**src/rtl/product_pkg.sv**
```systemverilog
// Types and widths shared by the multiplier stage and the product accumulator.
package product_pkg;

    localparam int PROD_W        = 32;
    localparam int DEFAULT_ACC_W = 40;

    typedef enum logic {
        ACCUM = 1'b0,
        HOLD  = 1'b1
    } acc_state_t;

endpackage

```
**src/rtl/product_accumulator.sv**
```systemverilog
// Sums groups of unsigned products into one dot-product result.
// A group closes on BEATS products or on i_last; results are held on a ready/valid port.
module product_accumulator
    import product_pkg::*;
#(
    parameter  int IN_W  = PROD_W,
    parameter  int ACC_W = DEFAULT_ACC_W,
    parameter  int BEATS = 4,
    localparam int CNT_W = $clog2(BEATS + 1)
) (
    input  logic             clk,
    input  logic             reset,
    output logic             i_ready,
    input  logic             i_valid,
    input  logic [IN_W-1:0]  i_payload,
    input  logic             i_last,
    output logic             o_valid,
    input  logic             o_ready,
    output logic [ACC_W-1:0] o_payload,
    output logic [CNT_W-1:0] o_count,
    output logic             o_overflow
);

    acc_state_t       state;
    logic [ACC_W-1:0] acc;
    logic [CNT_W-1:0] cnt;
    logic             ovf_sticky;

    logic [ACC_W:0]   sum;
    logic             carry;
    logic [CNT_W-1:0] nxt_cnt;
    logic             close_group;

    // One bit wider than the accumulator so the carry out is visible
    always_comb begin
        sum         = {1'b0, acc} + (ACC_W + 1)'(i_payload);
        carry       = sum[ACC_W];
        nxt_cnt     = cnt + CNT_W'(1);
        close_group = (nxt_cnt == CNT_W'(BEATS)) || i_last;
    end

    assign i_ready = (state == ACCUM);

    always_ff @(posedge clk) begin
        if (reset) begin
            state      <= ACCUM;
            acc        <= '0;
            cnt        <= '0;
            ovf_sticky <= 1'b0;
            o_valid    <= 1'b0;
            o_payload  <= '0;
            o_count    <= '0;
            o_overflow <= 1'b0;
        end else begin
            case (state)
                ACCUM: begin
                    if (i_valid) begin
                        if (close_group) begin
                            o_payload  <= sum[ACC_W-1:0];
                            o_count    <= nxt_cnt;
                            o_overflow <= ovf_sticky | carry;
                            o_valid    <= 1'b1;
                            acc        <= '0;
                            cnt        <= '0;
                            ovf_sticky <= 1'b0;
                            state      <= HOLD;
                        end else begin
                            acc        <= sum[ACC_W-1:0];
                            cnt        <= nxt_cnt;
                            ovf_sticky <= ovf_sticky | carry;
                        end
                    end
                end
                // Result stays frozen until the consumer takes it
                HOLD: begin
                    if (o_ready) begin
                        o_valid <= 1'b0;
                        state   <= ACCUM;
                    end
                end
                default: state <= ACCUM;
            endcase
        end
    end

endmodule

```
**config.mk**
```make
export PLATFORM = asap7
export DESIGN_NAME = product_accumulator
export DESIGN_NICKNAME = d
export VERILOG_FILES = /design/src/rtl/product_pkg.sv /design/src/rtl/product_accumulator.sv
export SDC_FILE = /design/constraint.sdc
export NUM_CORES = 1
export LEC_CHECK = 0
export BUFFER_PORTS_ARGS = -buffer_cell BUFx2_ASAP7_75t_R
export CORE_MARGIN = 1.5
export CORE_UTILIZATION = 60
export CORNER = BC
export DETAILED_ROUTE_END_ITERATION = 6
export GPL_TIMING_DRIVEN = 0
export PLACE_DENSITY = 0.81
export REMOVE_ABC_BUFFERS = 1
export SLEW_MARGIN = 20
export SYNTH_ARGS = -nofsm -noshare
export SYNTH_HDL_FRONTEND = slang
export SYNTH_SLANG_ARGS = --single-unit
```
**constraint.sdc**
```tcl
# times in ps, capacitances in fF
create_clock -name clk -period 412 [get_ports clk]
set_input_delay 41.2 -clock clk [delete_from_list [all_inputs] [get_ports clk]]
set_output_delay 41.2 -clock clk [all_outputs]
set_load 0.5 [all_outputs]
```
==> impl_metrics.ini, run 1 <==
[timing]
fin_crit_ps = 334.8
fmax_mhz = 2987
maxSlewHeadroom_pct = 35.73
whs_ps = 11.14
finalClockSkew_ps = 3.625
setup_slack_ps = 77.16
setup_tns_ps = 0
slew_violations = 0
setup_viol = 0
post-route-period-util_pct = 81.27
final_hold_viol_count = 0
rsz0062_at_grt = no
worst_slew_pin_slew_ps = 205.7

[grt]
use_m4_pct = 2.141
global_route.usage.m3_pct = 21.87
grt_pass1_vias = 6710
track_usage_pct = 9.880
grt_overflow_total = 0
use_m2_pct = 20.32
grt.busiest_layer = M3
grt_pass1_wl_um = 3185
grt_max_degree = 43

[die]
start_util_pct = 60.79
ioPinCount = 83
rows = 46
die_x_um = 15.56
dieArea_um2 = 242.0
core-area_um2 = 155.6
die_h_um = 15.56

[cells_and_area]
fillers = 824
area_growth_syn_to_layout_pct = 10.00
drive_gt1_share_pct = 44.33
layoutNonFillerInstCount = 947
most-common-layout-cells = INVx1 (108), DFFHQNx1 (90), BUFx2 (82)
antenna_cells = 0
layout_commonest_cell = INVx1
final_nets = 889

[placement]
io_buffers = 82
dp_hpwl_um = 1478
placed_cells = 930
gp_congestion = 0.5655
pre_cts_ws_ps = 75.00

[cts]
cts_hold_buf = 0
postCtsSetupRepairBufs = 0
cts_buffer_depth = 2
cts_tree = built
clk_pin_slew_ps = 22
cts-buffers-inserted = 9
clock-sinks = 90
ctsResizeCount = 0
root_buffer = BUFx4
clk_latency_ps = 50
htreeDepth = 3

[drt]
route.detailed.wl_per_inst_um = 2.099
first_pass_iters = 4
vias = 7126
dr.first_iter.drc_count = 172
vias_per_cell = 7.525
wl_um = 1988
antenna_left = 0
drc = 0

[synth]
synth_seq_cells = 90
seq_area_frac_synth_pct = 27.74
netlist_instances = 787
synth_ff_type = DFFHQNx1
avgSynthCellArea_um2 = 0.1202
syn_area_um2 = 94.60
synth_warnings = 1
yosysUniqueCellTypes = 43
async_flop_share_pct = 0

[setup_path]
worst-r2r-cell-count = 6
max_stage_delay_ps = 117
path_cells = NAND2x1 > NOR3x1 > NAND2x1 > NOR2x1 > AO221x1 > AND2x2
crit_family = simple AND/OR/NAND/NOR gates
cp-start-kind = flop
r2r_setup_slack_ps = 77
crit_fanout = 30
critPathKind = reg2reg
crit_buf_inv = 0
crit_end = acc[20]
worstSetupPathDepth = 6
crit_top_cell = NAND2x1
endpoint_kind = flop
r2r_end = acc[20]
critPathArrivalTime_ps = 385
crit_start = state
crit_path_top_delay_cell = NOR3x1
worstPathRequired_ps = 462
rr_startpoint = state

[power_and_ir_drop]
power.net_switching_mw = 0.2652
p_leak_nw = 72.79
power_frac_clock_pct = 28.3
p_int_mw = 0.6104
peakVddDrop_mv = 2.673
p_sw_share_pct = 30.28
seq_power_share_pct = 42.0
powerDensity_nw_per_um2 = 8415
combinationalPowerShare_pct = 29.7

[min_path]
min_path_type = in2reg

[job]
maxCapViolCount = 0

[status]
status = finished clean
## state kept, by name, indices dropped and copies added, names as in the netlist
| signal | flops |
|---|---|
| cnt | 3 |
| state | 1 |
| o_count | 3 |
| o_payload | 40 |
| o_overflow | 1 |
| acc | 40 |
| ovf_sticky | 1 |
| o_valid | 1 |
## kinds of logic after synthesis
| family | count (synthesis) | synth area share (%) |
|---|---|---|
| adder cells (fa/ha/maj) | 21 | 2.990 |
| XOR/XNOR | 68 | 11.54 |
| buffers and inverters | 143 | 7.676 |
| AO/OA/AOI/OAI | 191 | 23.71 |
| flip-flops | 90 | 27.74 |
| AND/OR/NAND/NOR | 274 | 26.34 |
## power groups by stage
| stage | Clock (mW) | Sequential, mW | Combinational (mW) |
|---|---|---|---|
| 2_1_floorplan | 0 | 0.379 | 0.205 |
| 3_3_place_gp | 0 | 0.380 | 0.254 |
| 3_5_place_dp | 0 | 0.381 | 0.258 |
| 4_1_cts | 0.250 | 0.368 | 0.259 |
| 5_1_grt | 0.257 | 0.369 | 0.270 |
| 6_report | 0.248 | 0.368 | 0.260 |
## how the worst min path moves through the flow
stage                     cells past startpoint  slack [ps]       endpoint           from
final                                         3          11          state        o_ready
after global routing                          3           9          state        o_ready
after CTS                                     3          10          state        o_ready
after detailed placement                      1          35  o_payload[23]  o_payload[23]
after global placement                        1          35     ovf_sticky     ovf_sticky
after floorplan                               1          34     ovf_sticky     ovf_sticky
## worst min-delay path, cell delays in order
cell    delay [ps]
BUFx2           11
NOR2x1           6
OA21x2          16
## layer usage
metal	wire (µm)	part of all wire [%]	up-vias
M1	-	-	2803
M2	700	35	3854
M3	1049	53	396
M4	163	8.2	73
M5	74	3.7	0
M6	0	0	0
M7	0	0	-
## layout make-up
class / instances / area, µm² / area share (%)
flip-flops and latches: 90 / 26.24 / 25.22
clock inverters: 3 / 0.5103 / 0.4904
repair buffers: 86 / 6.853 / 6.585
multi-input cells: 554 / 61.09 / 58.71
inverters: 110 / 4.855 / 4.666
well taps: 92 / 2.683 / 2.578
clock buffers: 12 / 1.823 / 1.751
## cells in the mapped netlist (2+ instances only)
master	count	area (µm²)
INVx1	109	4.768
DFFHQNx1	90	26.24
AND2x2	78	6.823
XNOR2x2	51	8.179
NAND2x1	50	4.374
OA211x2	46	5.365
OA21x2	36	3.674
OR3x1	35	3.062
NOR2x1	34	2.974
AND3x1	32	2.799
AO21x1	32	2.799
BUFx2	32	2.333
MAJx2	20	2.624
XOR2x2	16	2.566
AO22x1	15	1.968
OAI22x1	14	2.041
OR2x2	14	1.225
AOI21x1	13	1.516
AO221x1	11	1.604
AND4x1	10	1.021
AO32x1	7	0.8165
OR4x1	6	0.6124
NOR3x1	4	0.6415
OAI21x1	4	0.4666
OA22x2	3	0.4374
OR3x2	3	0.3062
AND4x2	2	0.2333
AO221x2	2	0.3208
AOI211x1	2	0.3499
AOI221x1	2	0.4082
NAND3x1	2	0.3208
## metrics by stage
stage / util, % / total power, mW / instance area (µm²)
2_1_floorplan: - / 0.5848 / 92.17
5_1_grt: 66.88 / 0.8956 / 104.1
4_1_cts: 66.65 / 0.8766 / 103.7
6_report: 66.88 / 0.8757 / 104.1
3_3_place_gp: 64.81 / 0.6346 / 100.8
3_5_place_dp: 65.15 / 0.6388 / 101.4
Note: power is estimated with default switching activity, not from simulation.
==> run 2: changes to the inputs <==
Settings changed: CORE_UTILIZATION 60 to 54, PLACE_DENSITY 0.81 to 0.77.
Clock period 412 ps to 292 ps, I/O delays scaled along.
==> run 2 against run 1 <==
  * Non-clock buffer count up 10
  * Clock skew grew 0.29 ps
  * Clock power grew 37%
  * Register-to-register slack got worse by 76 ps
  * Global-route usage down 0.48 points
  * Critical endpoint is now acc[33]
  * Highest routed layer unchanged
==> impl_metrics.ini, run 2 (same netlist as run 1, synthesis figures left out) <==
[drt]
drt-m2-wl_um = 782
antenna_left = 0
first_pass_iters = 3
route.detailed.wl_per_inst_um = 2.161
route.m4.wl_um = 160
wl_um = 2081
dr.first_iter.drc_count = 149
drc = 0
vias_per_cell = 7.456
vias = 7180
route.m3.wl_um = 1066

[setup_path]
crit_buf_inv = 0
rr_startpoint = acc[0]
critPathKind = reg2reg
crit_start = acc[0]
worstPathRequired_ps = 335
cp-start-kind = flop
critPathArrivalTime_ps = 335
endpoint_kind = flop
crit_fanout = 4
crit_top_cell = MAJx2
crit_path_top_delay_cell = DFFHQNx2
crit_family = simple AND/OR/NAND/NOR gates
path_cells = NOR2x2 > FAx1 > MAJx2 > MAJx2 > OAI21x1 > AO21x2 > AO221x2 > AND4x2 > OR2x2 > AND5x1 > OR3x2
max_stage_delay_ps = 49

[die]
ioPinCount = 83
die_x_um = 16.24
die_h_um = 16.24
core-area_um2 = 170.8
rows = 48
start_util_pct = 55.40
dieArea_um2 = 263.6

[cts]
clock-sinks = 90
cts-buffers-inserted = 9
cts_tree = built
htreeDepth = 3
clk_pin_slew_ps = 24
root_buffer = BUFx4
clk_latency_ps = 51
cts_buffer_depth = 2

[min_path]
hold_start = i_payload[0]
min_path_type = in2reg

[cells_and_area]
reg.largest.list = acc (40), o_payload (40)
antenna_cells = 0
layout_commonest_cell = INVx1
fin_util_pct = 61.59
area_growth_syn_to_layout_pct = 11.19
drive_gt1_share_pct = 45.56
most-common-layout-cells = INVx1 (108), DFFHQNx1 (89), BUFx2 (83)
final_area_um2 = 105.2
fillers = 912
final_nets = 901
layoutNonFillerInstCount = 963

[timing]
fin_crit_ps = 291.2
slew_violations = 0
setup_tns_ps = 0
fmax_mhz = 3434
worst_slew_pin_slew_ps = 132.3
final_hold_viol_count = 0
maxSlewHeadroom_pct = 58.66
rsz0062_at_grt = yes
setup_slack_ps = 0.7517
finalClockSkew_ps = 3.911
whs_ps = 4.978
setup_viol = 0
post-route-period-util_pct = 99.74

[grt]
grt_max_degree = 42
grt_pass1_wl_um = 3253
track_usage_pct = 9.401
grt_pass1_vias = 6792
grt_overflow_total = 0

[placement]
gp_congestion = 0.5545
placed_cell_area_um2 = 101.3
pre_cts_ws_ps = -44.68
placed_cells = 933
dp_hpwl_um = 1467
io_buffers = 82

[status]
status = finished clean

[power_and_ir_drop]
peakVddDrop_mv = 3.984
powerDensity_nw_per_um2 = 11710
p_leak_nw = 73.81
total_power_mw = 1.231

[job]
maxCapViolCount = 0
## run 2: cell type report
cell class                 count  area [µm²]  share of cell area (%)
inverter                     110       4.855                   4.616
sequential                    90       26.26                   24.97
multi-input combinational    556       61.60                   58.57
tap                           96       2.799                   2.661
clock buffer                  12       1.706                   1.622
timing repair buffer          96       7.421                   7.056
clock inverter                 3      0.5395                  0.5129
## run 2: tightest hold or removal path, stage by stage
cell and delay (ps):
BUFx2 12, AND3x1 11, OA21x2 15
## run 2: worst paths after layout
check | end | slack (ps) | cells past startpoint
max reg2reg | acc[33] | 0.8 | 11
min | acc[0] | 5 | 3
max | acc[33] | 0.8 | 11
min reg2reg | o_payload[11] | 36 | 1
## run 2: layer usage
layer  part of all wire (%)  vias to the layer above  track usage (%)
M3                       51                      359            20.36
M5                      3.4                        0            2.463
M2                       38                     3927            20.10
M7                        0                        -                0
M4                      7.7                       64            2.262
M1                        -                     2830                -
M6                        0                        0                0
## run 2: report_power, final
part | internal (mW) | switching (mW)
clock network | 0.160 | 0.181
logic | 0.191 | 0.181
registers | 0.499 | 0.0196
## run 2: repair_timing
| action | CTS | global route |
|---|---|---|
| setup buffers | 8 | 4 |
| hold buffers | 1 | 0 |
| cloned | 2 | 0 |
| endpoints found under the hold margin | 1 | 0 |
| pin swaps | 6 | 9 |
| setup endpoints to repair | 49 | 16 |
| resized for setup | 6 | 0 |
==> run 3: changes to the inputs <==
Settings changed: GPL_TIMING_DRIVEN 0 to unset.
==> run 3 against run 2 <==
  * Critical path depth stayed put
  * Highest routed layer unchanged
  * Final cell count up 1.3%
  * Utilization is 0.077 points lower
  * Largest power group unchanged
  * Clock skew shrank 0.56 ps
  * Count of clock-buffer cells in the layout did not move
  * Register-to-register slack better by 3 ps
  * Via count is 0.68% higher
  * Sequential power hardly changed
  * Critical endpoint unchanged
==> impl_metrics.ini, run 3 (same netlist as run 1, synthesis figures left out) <==
[min_path]
min_path_type = in2reg

[cts]
clk_latency_ps = 50
cts_buffer_depth = 2
ctsResizeCount = 0
clk_pin_slew_ps = 21
htreeDepth = 3
clock-sinks = 90
cts-buffers-inserted = 9
cts_tree = built
root_buffer = BUFx4

[grt]
grt_pass1_wl_um = 3340
use_m4_pct = 2.664
grt.busiest_layer = M3
use_m2_pct = 20.06
global_route.usage.m3_pct = 20.71
grt_max_degree = 29
track_usage_pct = 9.609
grt_overflow_total = 0
grt_pass1_vias = 7040

[cells_and_area]
final_area_um2 = 105.0
antenna_cells = 0
multiInputGateArea_um2 = 61.09
final_nets = 914
area_growth_syn_to_layout_pct = 11.05
ff_latch_area_um2 = 26.24
layout_commonest_cell = INVx1
reg.largest.list = acc (40), o_payload (40)
drive_gt1_share_pct = 45.80
fillers = 917
most-common-layout-cells = INVx1 (109), DFFHQNx1 (90), BUFx2 (84)

[timing]
final_hold_viol_count = 0
whs_ps = 11.29
rsz0062_at_grt = yes
worst_slew_pin_slew_ps = 93.20
maxSlewHeadroom_pct = 70.87
setup_viol = 0
finalClockSkew_ps = 3.350
slew_violations = 0
fin_crit_ps = 288.3
post-route-period-util_pct = 98.73
fmax_mhz = 3469

[setup_path]
crit_top_cell = MAJx2
critPathArrivalTime_ps = 331
crit_path_top_delay_cell = DFFHQNx1
worstPathRequired_ps = 334
critPathKind = reg2reg
cp-start-kind = flop
r2r_setup_slack_ps = 4
crit_fanout = 4
endpoint_kind = flop
path_cells = NOR2x1 > FAx1 > MAJx2 > MAJx2 > OAI21x1 > AO21x2 > AO221x2 > AND4x2 > OR2x2 > AND5x1 > OR3x2
max_stage_delay_ps = 42

[job]
maxCapViolCount = 0

[drt]
first_pass_iters = 4
antenna_left = 0
dr.first_iter.drc_count = 159
wl_um = 2062
vias = 7229
route.detailed.wl_per_inst_um = 2.113
drc = 0
vias_per_cell = 7.407

[power_and_ir_drop]
peakVddDrop_mv = 3.155
p_leak_nw = 73.94
powerDensity_nw_per_um2 = 11100

[die]
core-area_um2 = 170.8
start_util_pct = 55.40
die_h_um = 16.24
die_x_um = 16.24
rows = 48
dieArea_um2 = 263.6
ioPinCount = 83

[placement]
placed_cell_area_um2 = 103.1
dp_hpwl_um = 1566
gp_congestion = 0.5422
io_buffers = 82

[status]
status = finished clean
[run 3: cell count changes in the layout (fill, tap and decap cells not counted), sizes merged]
cell     delta
BUF        +15
OAI21       -2
INV         +1
CKINVDC     -1
[run 3: per-stage QoR]
stage | TNS, ps | std cells | util [%] | setup WS, ps | power (mW)
after floorplan | -6.924 | 754 | - | -5.793 | 0.8251
after global placement | -13.22 | 956 | 60.38 | -4.681 | 0.9035
after detailed placement | -65.25 | 956 | 60.38 | -10.29 | 0.9073
after CTS | 0 | 972 | 61.31 | 5.221 | 1.167
after global routing | -14.24 | 976 | 61.52 | -4.530 | 1.199
final | 0 | 976 | 61.52 | 3.712 | 1.167
[run 3: worst max-delay path: cells and delay by family, from the launching register on]
family	cells	cell delay [ps]
AO/OA/AOI/OAI	3	58
AND/OR/NAND/NOR	5	112
adder cells (fa/ha/maj)	3	66
flip-flops	1	42
[run 3: area by class of cell]
class / instances / share of cell area, %
clock buffers: 12 / 1.166
clock inverters: 3 / 0.2776
repair buffers: 111 / 8.147
inverters: 110 / 4.608
flip-flops and latches: 90 / 24.98
multi-input cells: 554 / 58.15
well taps: 96 / 2.665
[run 3: final timing paths]
path	to	startpoint	cells past startpoint
max	acc[33]	acc[0]	11
min	state	o_ready	4
min reg2reg	ovf_sticky	ovf_sticky	1
max reg2reg	acc[33]	acc[0]	11
[run 3: layer usage]
metal  up-vias  routed length (µm)
M4          71                 189
M2        3897                 745
M1        2853                   -
M5           0                  81
M6           0                   0
M3         408                1046
M7           -                   0
[run 3: timing repair]
item | in CTS | in global routing
setup buffers | 0 | 4
endpoints found under the setup margin | 0 | 5
hold buffers | 1 | 0
hold endpoints to repair | 1 | 0
[run 3: report_power, final]
part           switching (mW)  leakage, nW  internal (mW)
sequential             0.0194         14.7          0.499
combinational           0.181         58.1          0.193
clock                   0.171         1.13          0.103
total                   0.372         73.9          0.795
